**src/rtl/meter_value_gen.sv**
```systemverilog
// Countdown value generator feeding the 4-digit seven-segment display driver.
// Button pulses adjust a 0..MAX_VAL count, sec_tick counts it down, and an FSM gates flashing.
module meter_value_gen #(
  parameter int unsigned MAX_VAL    = 9999,
  parameter int unsigned ADD_A      = 10,
  parameter int unsigned ADD_B      = 180,
  parameter int unsigned LOAD_A     = 15,
  parameter int unsigned LOAD_B     = 150,
  parameter int unsigned LOW_THRESH = 200
) (
  input  logic        slow_clk,
  input  logic        reset,
  input  logic        sec_tick,
  input  logic        btn_a,
  input  logic        btn_b,
  input  logic        btn_la,
  input  logic        btn_lb,
  input  logic        btn_mode,
  output logic [15:0] value,
  output logic        alt_mode,
  output logic        blank,
  output logic [1:0]  state
);

  typedef enum logic [1:0] {
    StIdle    = 2'b00,
    StRun     = 2'b01,
    StLow     = 2'b10,
    StExpired = 2'b11
  } state_e;

  state_e      state_q, state_d;
  logic [15:0] value_q, value_d;
  logic        alt_mode_q, alt_mode_d;
  logic        blank_q, blank_d;
  logic [4:0]  btn_prev_q, btn_prev_d;

  logic [4:0]  btn_now;
  logic [4:0]  btn_fire;
  logic [16:0] sum;
  logic [15:0] inter;

  // Bit order: {mode, lb, la, b, a}
  assign btn_now    = {btn_mode, btn_lb, btn_la, btn_b, btn_a};
  assign btn_fire   = btn_now & ~btn_prev_q;
  assign btn_prev_d = btn_now;

  // State register (reset overrides every simultaneous event)
  always_ff @(posedge slow_clk) begin
    if (reset) begin
      state_q    <= StIdle;
      value_q    <= '0;
      alt_mode_q <= 1'b0;
      blank_q    <= 1'b0;
      btn_prev_q <= '0;
    end else begin
      state_q    <= state_d;
      value_q    <= value_d;
      alt_mode_q <= alt_mode_d;
      blank_q    <= blank_d;
      btn_prev_q <= btn_prev_d;
    end
  end

  // Value datapath: load beats add; the tick decrement applies on top of either
  always_comb begin
    sum = {1'b0, value_q};
    if (btn_fire[0]) sum = sum + 17'(ADD_A);
    if (btn_fire[1]) sum = sum + 17'(ADD_B);

    if (btn_fire[3]) begin
      inter = 16'(LOAD_B);
    end else if (btn_fire[2]) begin
      inter = 16'(LOAD_A);
    end else if (sum > 17'(MAX_VAL)) begin
      inter = 16'(MAX_VAL);
    end else begin
      inter = sum[15:0];
    end

    value_d = inter;
    if (sec_tick && (state_q == StRun || state_q == StLow) && inter != 16'd0) begin
      value_d = inter - 16'd1;
    end

    alt_mode_d = alt_mode_q ^ btn_fire[4];
  end

  // Next-state logic, driven by the next value
  always_comb begin
    state_d = state_q;
    if (value_d == 16'd0) begin
      state_d = (state_q == StIdle) ? StIdle : StExpired;
    end else if (value_d < 16'(LOW_THRESH)) begin
      state_d = StLow;
    end else begin
      state_d = StRun;
    end
  end

  // Flash gating: LOW enters lit, EXPIRED enters dark, both toggle per tick while resident
  always_comb begin
    blank_d = 1'b0;
    unique case (state_d)
      StIdle, StRun: blank_d = 1'b0;
      StLow:         blank_d = (state_q == StLow) ? (blank_q ^ sec_tick) : 1'b0;
      StExpired:     blank_d = (state_q == StExpired) ? (blank_q ^ sec_tick) : 1'b1;
      default:       blank_d = 1'b0;
    endcase
  end

  assign value    = value_q;
  assign alt_mode = alt_mode_q;
  assign blank    = blank_q;
  assign state    = state_q;

endmodule

```
**config.mk**
```make
export PLATFORM = asap7
export DESIGN_NAME = meter_value_gen
export DESIGN_NICKNAME = d
export VERILOG_FILES = /design/src/rtl/meter_value_gen.sv
export SDC_FILE = /design/constraint.sdc
export NUM_CORES = 1
export LEC_CHECK = 0
export BUFFER_PORTS_ARGS = -buffer_cell BUFx2_ASAP7_75t_R
export CORE_MARGIN = 3
export CORE_UTILIZATION = 59
export CORNER = TC
export CTS_CLUSTER_SIZE = 40
export DETAILED_ROUTE_END_ITERATION = 8
export PLACE_DENSITY = 0.82
export SLEW_MARGIN = 20
export SYNTH_ARGS = -nofsm -noshare
export SYNTH_HDL_FRONTEND = slang
export SYNTH_SLANG_ARGS = --single-unit
```
**constraint.sdc**
```tcl
# times in ps, capacitances in fF
create_clock -name slow_clk -period 820 [get_ports slow_clk]
set_clock_uncertainty 5 [all_clocks]
set_input_delay 164 -clock slow_clk [delete_from_list [all_inputs] [get_ports slow_clk]]
set_output_delay 164 -clock slow_clk [all_outputs]
set_load 2 [all_outputs]
```
# Word-level counts from Yosys, hierarchy flattened
# Cells that the tools add are included.
totals:
  reg_bits: 25
  out_inout_bits: 20
  word_cells: 40
op_classes:
  addsub: 3
  n_lt_le_gt_ge: 2
  eq_ne: 6
  mux: 12
  bitwise: 4
  n_reduce_logical: 8
op_table:
  columns: ["cell", "n"]
  rows:
  - ["2-to-1 mux 16 bit", 4]
  - ["2-to-1 mux 17 bit", 2]
  - ["adder 16 x 4 -> 17 bit (second input constant)", 1]
  - ["adder 17 x 8 -> 17 bit (second input constant)", 1]
  - ["> comparator 17 x 14 -> 1 bit (second input constant)", 1]
  - ["logical NOT 16 bit", 1]
  - ["< comparator 16 x 8 -> 1 bit (second input constant)", 1]
  - ["nonzero test 16 bit", 1]
  - ["subtractor 16 x 1 -> 16 bit (second input constant)", 1]
  - ["== test 2 bit (second input constant)", 4]
  - ["2-to-1 mux 2 bit", 3]
  - ["AND 5 bit", 1]
  - ["inverter 5 bit", 1]
  - ["== test 2 x 1 -> 1 bit (second input constant)", 2]
  - ["logical NOT 2 bit", 2]
  - ["one-hot mux 1 bit (3 select lines)", 1]
  - ["logical AND 1 bit", 2]
  - ["2-to-1 mux 1 bit", 2]
  - ["OR reduction 2 bit", 1]
  - ["bitwise XOR 1 bit", 2]
  - ["logical OR 1 bit", 1]

# Longest topological paths before layout
# Gate-level depths: netlist of run 1.
logic_depth:
  word_depth: 18
  depth_mapped: 14

# Worst setup path before layout of run 1
# Ideal clock, no wire load.
synth_timing:
  kind: "in2reg"
  start: "input btn_a"
  end: "register state_q[1], in the netlist state[1]"
  setup_time_ps: 17.9
  arrival_time_ps: 624.3
  required_time_ps: 797.1
  setup_slack_ps: 172.8
  stages: 13
  path_cell_list: "NAND2x1 > OR4x1 > OA211x2 > XNOR2x2 > AND4x1 > OA31x2 > AND4x1 > AND3x2 > AND4x1 > OA21x2 > AND5x1 > AND4x1 > OA21x2"
synth_between:
  elab_chain_cells: 14
synth_lines:
  columns: ["item", "line_no", "source"]
  rows:
  - ["start, declared", "14", "input logic btn_a,"]
  - ["AND 5 bit (*)", "45", "assign btn_fire = btn_now & ~btn_prev_q;"]
  - ["2-to-1 mux 17 bit (*)", "68", "if (btn_fire[0]) sum = sum + 17'(ADD_A);"]
  - ["adder 17 x 8 -> 17 bit", "69", "if (btn_fire[1]) sum = sum + 17'(ADD_B);"]
  - ["2-to-1 mux 17 bit (*)", "69", null]
  - ["> comparator 17 x 14 -> 1 bit", "75", "end else if (sum > 17'(MAX_VAL)) begin"]
  - ["2-to-1 mux 16 bit (*)", "75", null]
  - ["2-to-1 mux 16 bit (*)", "73", "end else if (btn_fire[2]) begin"]
  - ["2-to-1 mux 16 bit (*)", "71", "if (btn_fire[3]) begin"]
  - ["branches (longest 2 deep; another with subtractor 16 x 1 -> 16 bit)", null, null]
  - ["2-to-1 mux 16 bit (*)", "82", "if (sec_tick && (state_q == StRun || state_q == StLow) && inter != 16'd0) begin"]
  - ["< comparator 16 x 8 -> 1 bit", "94", "end else if (value_d < 16'(LOW_THRESH)) begin"]
  - ["2-to-1 mux 2 bit", "94", null]
  - ["2-to-1 mux 2 bit (*)", "92", "if (value_d == 16'd0) begin"]
  - ["end signal, assigned", "51", "state_q <= StIdle;"]
  - ["end signal, assigned", "57", "state_q <= state_d;"]
  - ["end, declared", "32", "state_e state_q, state_d;"]
# Every way passes the cells marked *.
# A chain may end at the register's enable or synchronous reset.

# Worst setup path in the final report of run 1
# Same ends and word-level chain as after synthesis.

==> summary.md, run 1 <==
| Metric | Value |
|---|---|
| Status | `completed` |
| Vias/cell | `7.17` |
| RR Startpoint | `value[5]$_SDFF_PP0_` |
| Top post-synthesis cells by area | `DFFHQNx1 22%, AND2x2 7.4%, XNOR2x2 7.3%, OA21x2 5.3%, AND3x1 4.0%` |
| CP Cell Sequence | `BUFx2, NAND2x1, OR4x2, OR2x2, AO21x2, AO31x2, AO32x1, OA211x2, NAND2x1, OA21x2, XOR2x1, AND5x1, AND4x1, OA21x2` |
| Hold Path Origin | `btn_prev_q[4]$_SDFF_PP0_` |
| Worst path buffer plus inverter count | `1` |
| Vias in the first global route | `2043` |
| Longest Clk Path Bufs | `2` |
| Max-slew violations | `0` |
| IO Port Bufs | `25` |
| Main synth FF type | `DFFHQNx1` |
| Startpoint type of the worst setup path | `input pin` |
| CTS tree | `built` |
| Post-layout min period | `between 600 and 700 ps` |
| Core area | `roughly 48 um2` |
| Syn. warnings | `1` |
| Switching share of total power | `0.355` |
| Die Wd | `roughly 13 um` |
| CP max stage delay | `roughly 64 ps` |
| Hold depth | `2` |
| DRC viols | `0` |
| Final Hold Vio Count | `0` |
| Leakage | `a little under 30 nW` |
| Ys async rst share | `0` |
| Syn Std Cell Area | `slightly above 30 um2` |
| Final setup viols | `0` |
| Area growth syn-to-layout | `9.37%` |
| Skew-Pair Late Insertion Delay | `52 ps` |
| Diodes inserted | `0` |
| Post-Route Setup TNS | `0 ps` |
| Share of the yosys chip area belonging to registers | `0.219` |
| Final Net Count | `around 280` |
| Fin Hold WS | `69.4 ps` |
| P_int | `between 0.00006 and 0.00007 W` |
| Synth Register Bits | `23` |
| Site Rows | `25` |
| Fillers | `279` |
| Logic pwr share | `0.413` |
| Initial core utilization | `0.632` |
| Worst-path clk slew | `46 ps` |
| P per Cell Area | `about 3000 mW/mm2` |
| Slew @ Worst Pin | `approximately 120 ps` |
| Crit-path max FO | `14` |
| Clock Sinks | `23` |
| R2R cell count | `13` |
| Type of the tightest min-delay check | `reg2reg` |
| Routed Antenna Nets | `0` |
| RSZ-0062 raised after global routing | `false` |
| Yosys top cell area share | `0.219` |
| First-pass detailed-route iteration total | `2` |
| Wirelength per Cell | `roughly 2 um` |
| Clk Tree Root Cell | `BUFx2` |
| # Max-Cap Violations | `0` |
| Vias post-DR | `2324` |
| Die area | `around 170 um2` |
| Yosys top cell by area | `DFFHQNx1` |
| Syn_area_per_cell | `0.121 um2` |
| Critical path required time | `857 ps` |
| H-tree Lvls | `1` |
| Fmax | `approximately 1.6 GHz` |
| Setup bufs post-CTS | `0` |
| Proportion of layout cells with a drive suffix above 1 | `0.423` |
| CTS buffer count | `3` |
| First-pass GRT wire length | `~1000 um` |
| Critical Path Sink Type | `register` |
| Total GRT Usage | `0.0422` |
| Sequential share of power | `0.389` |
| Grt total ovfl | `0` |
| Area occupied by multi-input gates | `about 22 um2` |
| Placer Congestion | `roughly 0.54` |
| Pin count of the biggest net entering global routing | `19` |
| Gates resized, CTS repair | `0` |
| Setup slack, reg-to-reg | `220 ps` |
| Worst rel slew slack | `0.625` |
| Psw | `approximately 0.000036 W` |
| I/O pins | `28` |
| Cts hold-fix bufs | `0` |
| Die H | `about 13 um` |
| Drt total wl | `between 600 and 700 um` |
| Synth unique cells | `41` |
| Crit Path Class | `in2reg` |
| Family with the most delay on the worst path | `simple AND/OR/NAND/NOR gates` |
| Post-DP HPWL | `roughly 500 um` |
| Hold Crit Endpoint | `alt_mode$_SDFF_PP0_` |
| Worst r2r dst | `state[1]$_SDFF_PP0_` |
| Synth Instances | `approximately 250` |
| Sequential Area | `~6.7 um2` |
| Peak supply drop | `0.794 mV` |
| DR iter-0 viols | `75` |
| Critical path arrival | `around 680 ps` |
| CP max stage cell | `OR4x2` |
| Final period util | `0.782` |
| Clk network pwr share | `0.198` |
[cells in the final DEF (no fill, tap or decap), types with 2 or more instances in the layout]
cell type and n:
BUFx2 28, INVx1 26, AND2x2 26, DFFHQNx1 23, OA21x2 16, AND3x1 14
XNOR2x2 14, OR3x1 13, NAND2x1 12, AND4x1 10, AOI21x1 9, NOR2x1 9
OR2x2 8, AO21x1 8, OA211x2 7, AO32x1 6, AO221x1 4, NOR3x1 4
OR4x1 4, OAI21x1 4, NAND3x1 3, XOR2x2 3, AO21x2 2, AOI22x1 2
NAND3x2 2, TIELOx1 2
[sequential cells by signal (all words and copies together), names as in the netlist]
name        count
alt_mode        1
blank           1
btn_prev_q      5
state           2
value          14
[worst max path at each step]
stage,endpoint,startpoint,cells after the start
3_3_place_gp,state[1]$_SDFF_PP0_,btn_a,14
2_1_floorplan,state[1]$_SDFF_PP0_,btn_a,13
3_5_place_dp,state[1]$_SDFF_PP0_,btn_a,14
4_1_cts,state[1]$_SDFF_PP0_,btn_a,14
5_1_grt,state[1]$_SDFF_PP0_,btn_a,14
6_report,state[1]$_SDFF_PP0_,btn_a,14
[per-stage QoR]
stage	area, um2	power [W]	util	cells	setup WS (ps)
floorplan	30.7	0.0000777	-	254	173
global placement	33.1	0.0000825	0.683	320	126
detailed placement	33.1	0.0000828	0.683	320	122
CTS	33.5	0.000102	0.692	324	181
global route	33.5	0.000105	0.692	324	167
finish	33.5	0.000102	0.692	324	179
[layout make-up]
class	count	share of cell area
Sequential cell	23	0.200
Tie cell	2	0.00261
Clock buffer	4	0.0126
Multi-Input combinational cell	194	0.653
Tap cell	50	0.0435
Timing Repair Buffer	25	0.0543
Inverter	26	0.0339
[cells by family after synthesis]
| logic type | synth area share |
|---|---|
| xor+xnor | 0.100 |
| simple gates | 0.365 |
| other cells | 0.00143 |
| flops | 0.219 |
| fa+ha+maj | 0.00428 |
| buf+inv | 0.0656 |
| compound gates | 0.245 |
[Yosys cell counts, types with 7 or more instances]
| master | count |
|---|---|
| OR3x1 | 13 |
| INVx1 | 26 |
| NAND2x1 | 12 |
| AOI21x1 | 9 |
| XNOR2x2 | 14 |
| AO21x1 | 8 |
| OA21x2 | 16 |
| AND2x2 | 26 |
| OA211x2 | 7 |
| NOR2x1 | 9 |
| DFFHQNx1 | 23 |
| AND4x1 | 10 |
| OR2x2 | 8 |
| AND3x1 | 14 |
[layer usage]
metal	track usage	up-vias	wire, um
M2	0.100	1237	250
M5	0.00682	0	11
M6	0	0	0
M7	0	-	0
M3	0.0778	138	289
M1	-	931	-
M4	0.0188	18	79
[worst reg2reg max path, stage by stage (launching register included)]
cell and delay, ps:
DFFHQNx1 87, OR3x1 42, OR4x2 57, OR2x2 34, AO21x2 36, AO31x2 43
AO32x1 45, OA211x2 43, NAND2x1 20, OA21x2 37, XOR2x1 29, AND5x1 54
AND4x1 38, OA21x2 24
[power groups by stage]
stage	combinational, W	clock, W	sequential, W
after floorplan	0.0000385	0	0.0000392
after global placement	0.0000416	0	0.0000409
after detailed placement	0.0000419	0	0.0000409
after CTS	0.0000421	0.0000200	0.0000394
after global routing	0.0000439	0.0000212	0.0000397
final	0.0000420	0.0000201	0.0000395
(Power assumes the default switching activity.)
==> inputs of run 2 (changes only) <==
- CORE_UTILIZATION: 59 -> 53
- PLACE_DENSITY: 0.82 -> 0.78
- clock period: 820 -> 556 ps (I/O delays scaled with it)
==> summary.md, run 2 (synthesis gave the netlist of run 1 again) <==
| Metric | Value |
|---|---|
| Status | `completed` |
| Sequential share of power | `0.350 (-0.039)` |
| Most common cell after layout, fill and taps aside | `BUFx3` |
| Grt total ovfl | `0 (unchanged)` |
| CP max stage delay | `78 ps (+14 ps)` |
| Setup slack, reg-to-reg | `8 ps (-212 ps)` |
| Post-DP HPWL | `564 um (+11%)` |
| Vias post-DR | `2552 (+9.8%)` |
| Area growth syn-to-layout | `26.6%` |
| Type of the tightest min-delay check | `reg2reg` |
| Switching share of total power | `0.348 (-0.00697)` |
| Vias in the first global route | `2328 (+14%)` |
| Critical Path Sink Type | `register` |
| Clock Sinks | `23 (unchanged)` |
| Hold Path Origin | `btn_prev_q[4]$_SDFF_PP0_` |
| Longest Clk Path Bufs | `2 (unchanged)` |
| Core area | `55.1 um2 (+14%)` |
| Pwr Total | `0.000161 W (+58%)` |
| Post-Route Setup TNS | `0 ps (unchanged)` |
| Diodes inserted | `0 (unchanged)` |
| Placer Congestion | `0.568 (+4.4%)` |
| CTS tree | `built` |
| Critical path arrival | `583 ps (-95 ps)` |
| CP max stage cell | `DFFHQNx1` |
| Final Hold Vio Count | `0 (unchanged)` |
| Initial core utilization | `0.556 (-0.0761)` |
| P per Cell Area | `4140 mW/mm2 (+37%)` |
| Skew-Pair Late Insertion Delay | `50 ps (-2 ps)` |
| Startpoint type of the worst setup path | `register` |
| IO Port Bufs | `25 (unchanged)` |
| Most frequent cells in the layout | `49 x BUFx3, 29 x BUFx2, 26 x INVx1, 25 x AND2x2, 23 x DFFHQNx1` |
| Total GRT Usage | `0.0440 (+0.00185)` |
| Clk network pwr share | `0.141 (-0.057)` |
| RSZ-0062 raised after global routing | `true` |
| Final core occ | `0.704 (+0.0128)` |
| Wirelength per Cell | `1.78 um (-8.4%)` |
| Proportion of layout cells with a drive suffix above 1 | `0.532 (+0.109)` |
| Site Rows | `27 (+8.0%)` |
| Pin count of the biggest net entering global routing | `19 (unchanged)` |
| I/O pins | `28 (unchanged)` |
| # Max-Cap Violations | `0 (unchanged)` |
| Crit Path Class | `reg2reg` |
| Critical path required time | `591 ps (-266 ps)` |
| Leakage | `37.8 nW (+30%)` |
| Routed Antenna Nets | `0 (unchanged)` |
| Worst rel slew slack | `0.604 (-0.0204)` |
| Die H | `13.6 um (+3.0%)` |
| Psw | `0.0000559 W (+55%)` |
| Slew @ Worst Pin | `127 ps (+6.53 ps)` |
| Crit-path max FO | `6 (-8)` |
| RR Startpoint | `value[3]$_SDFF_PP0_` |
| First-pass GRT wire length | `1070 um (+7.5%)` |
| Final period util | `0.986` |
| Final setup viols | `0 (unchanged)` |
| Post-layout min period | `548 ps` |
| H-tree Lvls | `1 (unchanged)` |
| Max reg flops | `14 (unchanged)` |
| Vias/cell | `6.70 (-6.6%)` |
| Die area | `185 um2 (+6.1%)` |
| Max-slew violations | `0 (unchanged)` |
| CP Cell Sequence | `OA21x2, OR4x1, OA211x2, XNOR2x2, AND4x1, OA31x2, AND4x2, AND3x4, AND4x1, OA21x2, AND5x2, AND4x1, OA21x2` |
| Cts hold-fix bufs | `0 (unchanged)` |
| Worst-path clk slew | `40 ps (-7 ps)` |
| Hold Crit Endpoint | `alt_mode$_SDFF_PP0_` |
| Hold depth | `2 (unchanged)` |
| Final Net Count | `336 (+19%)` |
| Die Wd | `13.6 um (+3.0%)` |
| Worst r2r dst | `state[0]$_SDFF_PP0_` |
| First-pass detailed-route iteration total | `2 (unchanged)` |
| R2R cell count | `13 (unchanged)` |
| DRC viols | `0 (unchanged)` |
| Logic pwr share | `0.509 (+0.096)` |
| Peak supply drop | `1.07 mV (+35%)` |
| P_int | `0.000105 W (+60%)` |
| Fmax | `between 1.5 and 2 GHz` |
| Clk Tree Root Cell | `BUFx2` |
| Drt total wl | `680 um (+7.8%)` |
| DR iter-0 viols | `70 (-6.7%)` |
| CTS buffer count | `3 (unchanged)` |
-- run 2: worst max path at each step --
stage	startpoint	to	slack, ps	cells after the start
CTS	value[3]$_SDFF_PP0_	state[0]$_SDFF_PP0_	8	13
detailed placement	btn_a	state[0]$_SDFF_PP0_	-39	14
floorplan	btn_a	state[0]$_SDFF_PP0_	-6	13
global route	value[3]$_SDFF_PP0_	state[0]$_SDFF_PP0_	-4	13
global placement	btn_a	state[0]$_SDFF_PP0_	-35	14
finish	value[3]$_SDFF_PP0_	state[0]$_SDFF_PP0_	8	13
-- run 2: critical path: cells and delay by family, from the launching register on --
family          cells  cell delay (ps)
simple gates        7              261
compound gates      5              161
xor+xnor            1               30
flops               1               78
-- run 2: repair_timing --
item / CTS / global route
setup endpoints to repair: 0 / 3
setup buffers: 0 / 2
gates resized for setup: 0 / 2
-- run 2: final cells by class --
| type | instances | area (um2) |
|---|---|---|
| Fill cell | 292 | 16.3 |
| Sequential cell | 23 | 6.71 |
| Multi-Input combinational cell | 194 | 22.3 |
| Clock buffer | 4 | 0.292 |
| Inverter | 26 | 1.14 |
| Tie cell | 2 | 0.0875 |
| Tap cell | 54 | 1.57 |
| Timing Repair Buffer | 78 | 6.69 |
-- run 2: power by group through the flow --
| stage | clock network, W | registers [W] | logic (W) |
|---|---|---|---|
| 4_1_cts | 0.0000232 | 0.0000562 | 0.0000815 |
| 3_3_place_gp | 0 | 0.0000584 | 0.0000807 |
| 6_report | 0.0000226 | 0.0000563 | 0.0000818 |
| 5_1_grt | 0.0000247 | 0.0000565 | 0.0000852 |
| 2_1_floorplan | 0 | 0.0000579 | 0.0000576 |
| 3_5_place_dp | 0 | 0.0000584 | 0.0000811 |
-- run 2: metal layers --
metal	wire (um)	global-route usage	vias up
M1	-	-	1037
M2	263	0.0951	1355
M3	327	0.0879	136
M4	71	0.0187	24
M5	18	0.0104	0
M6	0	0	0
M7	0	0	-
-- run 2: stage by stage --
stage          std cells  cell area (um2)  setup WS, ps  hold slack [ps]
2_1_floorplan        254             31.1         -5.87             67.5
3_3_place_gp         375             38.3         -35.4             68.6
3_5_place_dp         375             38.3         -38.7             70.0
4_1_cts              379             38.6          7.75             68.4
5_1_grt              381             38.8         -3.70             68.1
6_report             381             38.8          7.88             68.7
==> inputs of run 3 (changes only) <==
- ABC_AREA: default -> 1
- CORE_UTILIZATION: 53 -> 54
==> summary.md, run 3 <==
| Metric | Value |
|---|---|
| Status | `finished, violations left` |
| Failing checks | `negative setup slack` |
| Top post-synthesis cells by area | `DFFHQNx1 19%, NOR2x1 14%, OAI21x1 9.0%, XOR2x2 8.8%, NAND2x1 8.0%` |
| I/O pins | `28 (unchanged)` |
| Final period util | `1.19 (+0.206)` |
| Diodes inserted | `0 (unchanged)` |
| Max reg flops | `14 (unchanged)` |
| Vias/cell | `5.95 (-11%)` |
| Commonest cells post-synth | `57 x NOR2x1, 46 x INVx1, 33 x NAND2x1` |
| Worst path buffer plus inverter count | `5 (+5)` |
| Most used cell, CP | `NAND2x1` |
| Psw | `0.000113 W (+100%)` |
| Hold Crit Endpoint | `btn_prev_q[0]$_SDFF_PP0_` |
| Final Net Count | `469 (+40%)` |
| Startpoint type of the worst setup path | `register` |
| Synth unique cells | `31 (-24%)` |
| H-tree Lvls | `1 (unchanged)` |
| CTS buffer count | `3 (unchanged)` |
| Critical Path Sink Type | `register` |
| Ys async rst share | `0 (unchanged)` |
| GRT M2 Usage | `0.108 (+0.0129)` |
| Crit-path max FO | `7 (+1)` |
| Yosys top cell area share | `0.185 (-0.0337)` |
| Worst r2r dst | `blank$_SDFF_PP0_` |
| RSZ-0062 raised after global routing | `true` |
| Site Rows | `29 (+7.4%)` |
| Type of the tightest min-delay check | `in2reg` |
| Final worst slack | `-107 ps (-115 ps)` |
| CP max stage cell | `DFFHQNx1` |
| Count leader, synth | `NOR2x1` |
| Setup slack, reg-to-reg | `-107 ps (-115 ps)` |
| Fmax | `1.51 GHz (-17%)` |
| Fin area | `51.2 um2 (+32%)` |
| Most common cell after layout, fill and taps aside | `BUFx3` |
| Sequential share of power | `0.244 (-0.106)` |
| Post-layout min period | `663 ps (+115 ps)` |
| CTS tree | `built` |
| Clk Tree Root Cell | `BUFx2` |
| Synth Register Bits | `23 (unchanged)` |
| Die H | `14.2 um (+4.3%)` |
| DR iter-0 viols | `31 (-56%)` |
| Vias post-DR | `3083 (+21%)` |
| Yosys top cell by area | `DFFHQNx1` |
| First-pass GRT wire length | `1420 um (+33%)` |
| Critical path required time | `591 ps (about the same)` |
| Post-DP HPWL | `680 um (+21%)` |
| Die area | `201 um2 (+8.8%)` |
| Wirelength per Cell | `1.73 um (-3.2%)` |
| Hold depth | `2 (unchanged)` |
| Area growth syn-to-layout | `41.3%` |
| Peak supply drop | `1.48 mV (+38%)` |
| Critical path arrival | `697 ps (+115 ps)` |
| Syn_area_per_cell | `0.114 um2 (-6.0%)` |
| Core area | `63.8 um2 (+16%)` |
| Skew-Pair Late Insertion Delay | `51 ps (about the same)` |
| Hold Path Origin | `btn_a` |
| Vias in the first global route | `3054 (+31%)` |
| Pwr Total | `0.000261 W (+62%)` |
| Routing usage on M3 | `0.124 (+0.0362)` |
| Leakage | `52.1 nW (+38%)` |
| RR Startpoint | `value[1]$_SDFF_PP0_` |
| Cts hold-fix bufs | `0 (unchanged)` |
| Total GRT Usage | `0.0544 (+0.0104)` |
| Placer Congestion | `0.529 (-6.8%)` |
| Slew @ Worst Pin | `93.0 ps (-33.7 ps)` |
| Grt total ovfl | `0 (unchanged)` |
| Dpl cell area | `47.5 um2 (+24%)` |
| Proportion of layout cells with a drive suffix above 1 | `0.493 (-0.0386)` |
| Fillers | `315 (+7.9%)` |
| Worst rel slew slack | `0.709 (+0.105)` |
| Drt total wl | `895 um (+32%)` |
| Crit Path Class | `reg2reg` |
| Final setup viols | `17 (+17)` |
| # Max-Cap Violations | `0 (unchanged)` |
| Initial core utilization | `0.568 (+0.0114)` |
| Synth Instances | `318 (+26%)` |
| Logic pwr share | `0.669 (+0.160)` |
| IO Port Bufs | `25 (unchanged)` |
| First-pass detailed-route iteration total | `3 (+1)` |
| Clock Sinks | `23 (unchanged)` |
| P_int | `0.000148 W (+42%)` |
| Routed Antenna Nets | `0 (unchanged)` |
| M4 GRT Util | `0.0125 (-0.00619)` |
| Most frequent cells in the layout | `112 x BUFx3, 53 x NOR2x1, 44 x INVx1, 29 x NAND2x1` |
| Family with the most delay on the worst path | `simple AND/OR/NAND/NOR gates` |
| CP max stage delay | `79 ps (about the same)` |
| GR peak layer | `M3` |
| Syn. warnings | `1 (unchanged)` |
| Pin count of the biggest net entering global routing | `13 (-6)` |
| P per Cell Area | `5100 mW/mm2 (+23%)` |
| Syn Std Cell Area | `36.2 um2 (+18%)` |
| Final Hold Vio Count | `0 (unchanged)` |
| Max-slew violations | `0 (unchanged)` |
| Longest Clk Path Bufs | `2 (unchanged)` |
| Worst-path clk slew | `40 ps (about the same)` |
| R2R cell count | `28 (+15)` |
| Die Wd | `14.2 um (+4.3%)` |
| Switching share of total power | `0.432 (+0.0838)` |
| Main synth FF type | `DFFHQNx1` |
| Share of the yosys chip area belonging to registers | `0.185 (-0.0337)` |
| Clk network pwr share | `0.087 (-0.054)` |
| DRC viols | `0 (unchanged)` |
-- run 3: cell families after synthesis --
group                  after synthesis  share of synthesized area
AO/OA/AOI/OAI                       58                      0.184
XOR/XNOR                            23                      0.102
buffers and inverters               58                     0.0805
flip-flops                          23                      0.185
other                                1                    0.00121
AND/OR/NAND/NOR                    155                      0.447
-- run 3: worst max path at each step --
stage,slack (ps),from,depth (start not counted),end
after floorplan,-125,btn_a,25,blank$_SDFF_PP0_
after global placement,-152,btn_a,26,blank$_SDFF_PP0_
after detailed placement,-162,btn_a,26,blank$_SDFF_PP0_
after CTS,-91,value[1]$_SDFF_PP0_,27,blank$_SDFF_PP0_
after global routing,-130,value[1]$_SDFF_PP0_,27,blank$_SDFF_PP0_
final,-107,value[1]$_SDFF_PP0_,28,blank$_SDFF_PP0_
-- run 3: per-layer routing --
layer | routed length, um | vias to the layer above
M5 | 32 | 0
M2 | 308 | 1641
M7 | 0 | -
M4 | 67 | 30
M1 | - | 1269
M3 | 487 | 143
M6 | 0 | 0
-- run 3: final cells by class --
type / count / area, um2 / area share
Inverter: 52 / 2.42 / 0.0473
Clock buffer: 4 / 0.292 / 0.00569
Multi-Input combinational cell: 236 / 27.4 / 0.536
Tap cell: 58 / 1.69 / 0.0330
Sequential cell: 23 / 6.71 / 0.131
Tie cell: 2 / 0.0875 / 0.00171
Timing Repair Buffer: 143 / 12.6 / 0.245
-- run 3: metrics by stage --
stage          setup WS, ps  hold WS [ps]  instances  setup TNS [ps]   util
2_1_floorplan          -125          68.9        319            -859      -
3_3_place_gp           -152          69.6        489           -1463  0.744
3_5_place_dp           -162          70.9        489           -1586  0.744
4_1_cts               -91.3          68.3        510            -446  0.788
5_1_grt                -130          66.1        518           -1089  0.802
6_report               -107          68.4        518            -755  0.802
-- run 3: power by group through the flow --
| stage | Clock, W | Sequential [W] | Combinational [W] |
|---|---|---|---|
| detailed placement | 0 | 0.0000656 | 0.000158 |
| finish | 0.0000227 | 0.0000636 | 0.000175 |
| floorplan | 0 | 0.0000653 | 0.000103 |
| CTS | 0.0000224 | 0.0000633 | 0.000171 |
| global placement | 0 | 0.0000654 | 0.000156 |
| global route | 0.0000238 | 0.0000641 | 0.000182 |
-- run 3: what timing repair did --
| item | 4_1_cts | 5_1_grt |
|---|---|---|
| resized for setup | 18 | 2 |
| setup buffers | 19 | 10 |
| pin swaps | 46 | 28 |
| cloned | 1 | 0 |
| setup endpoints to repair | 16 | 17 |
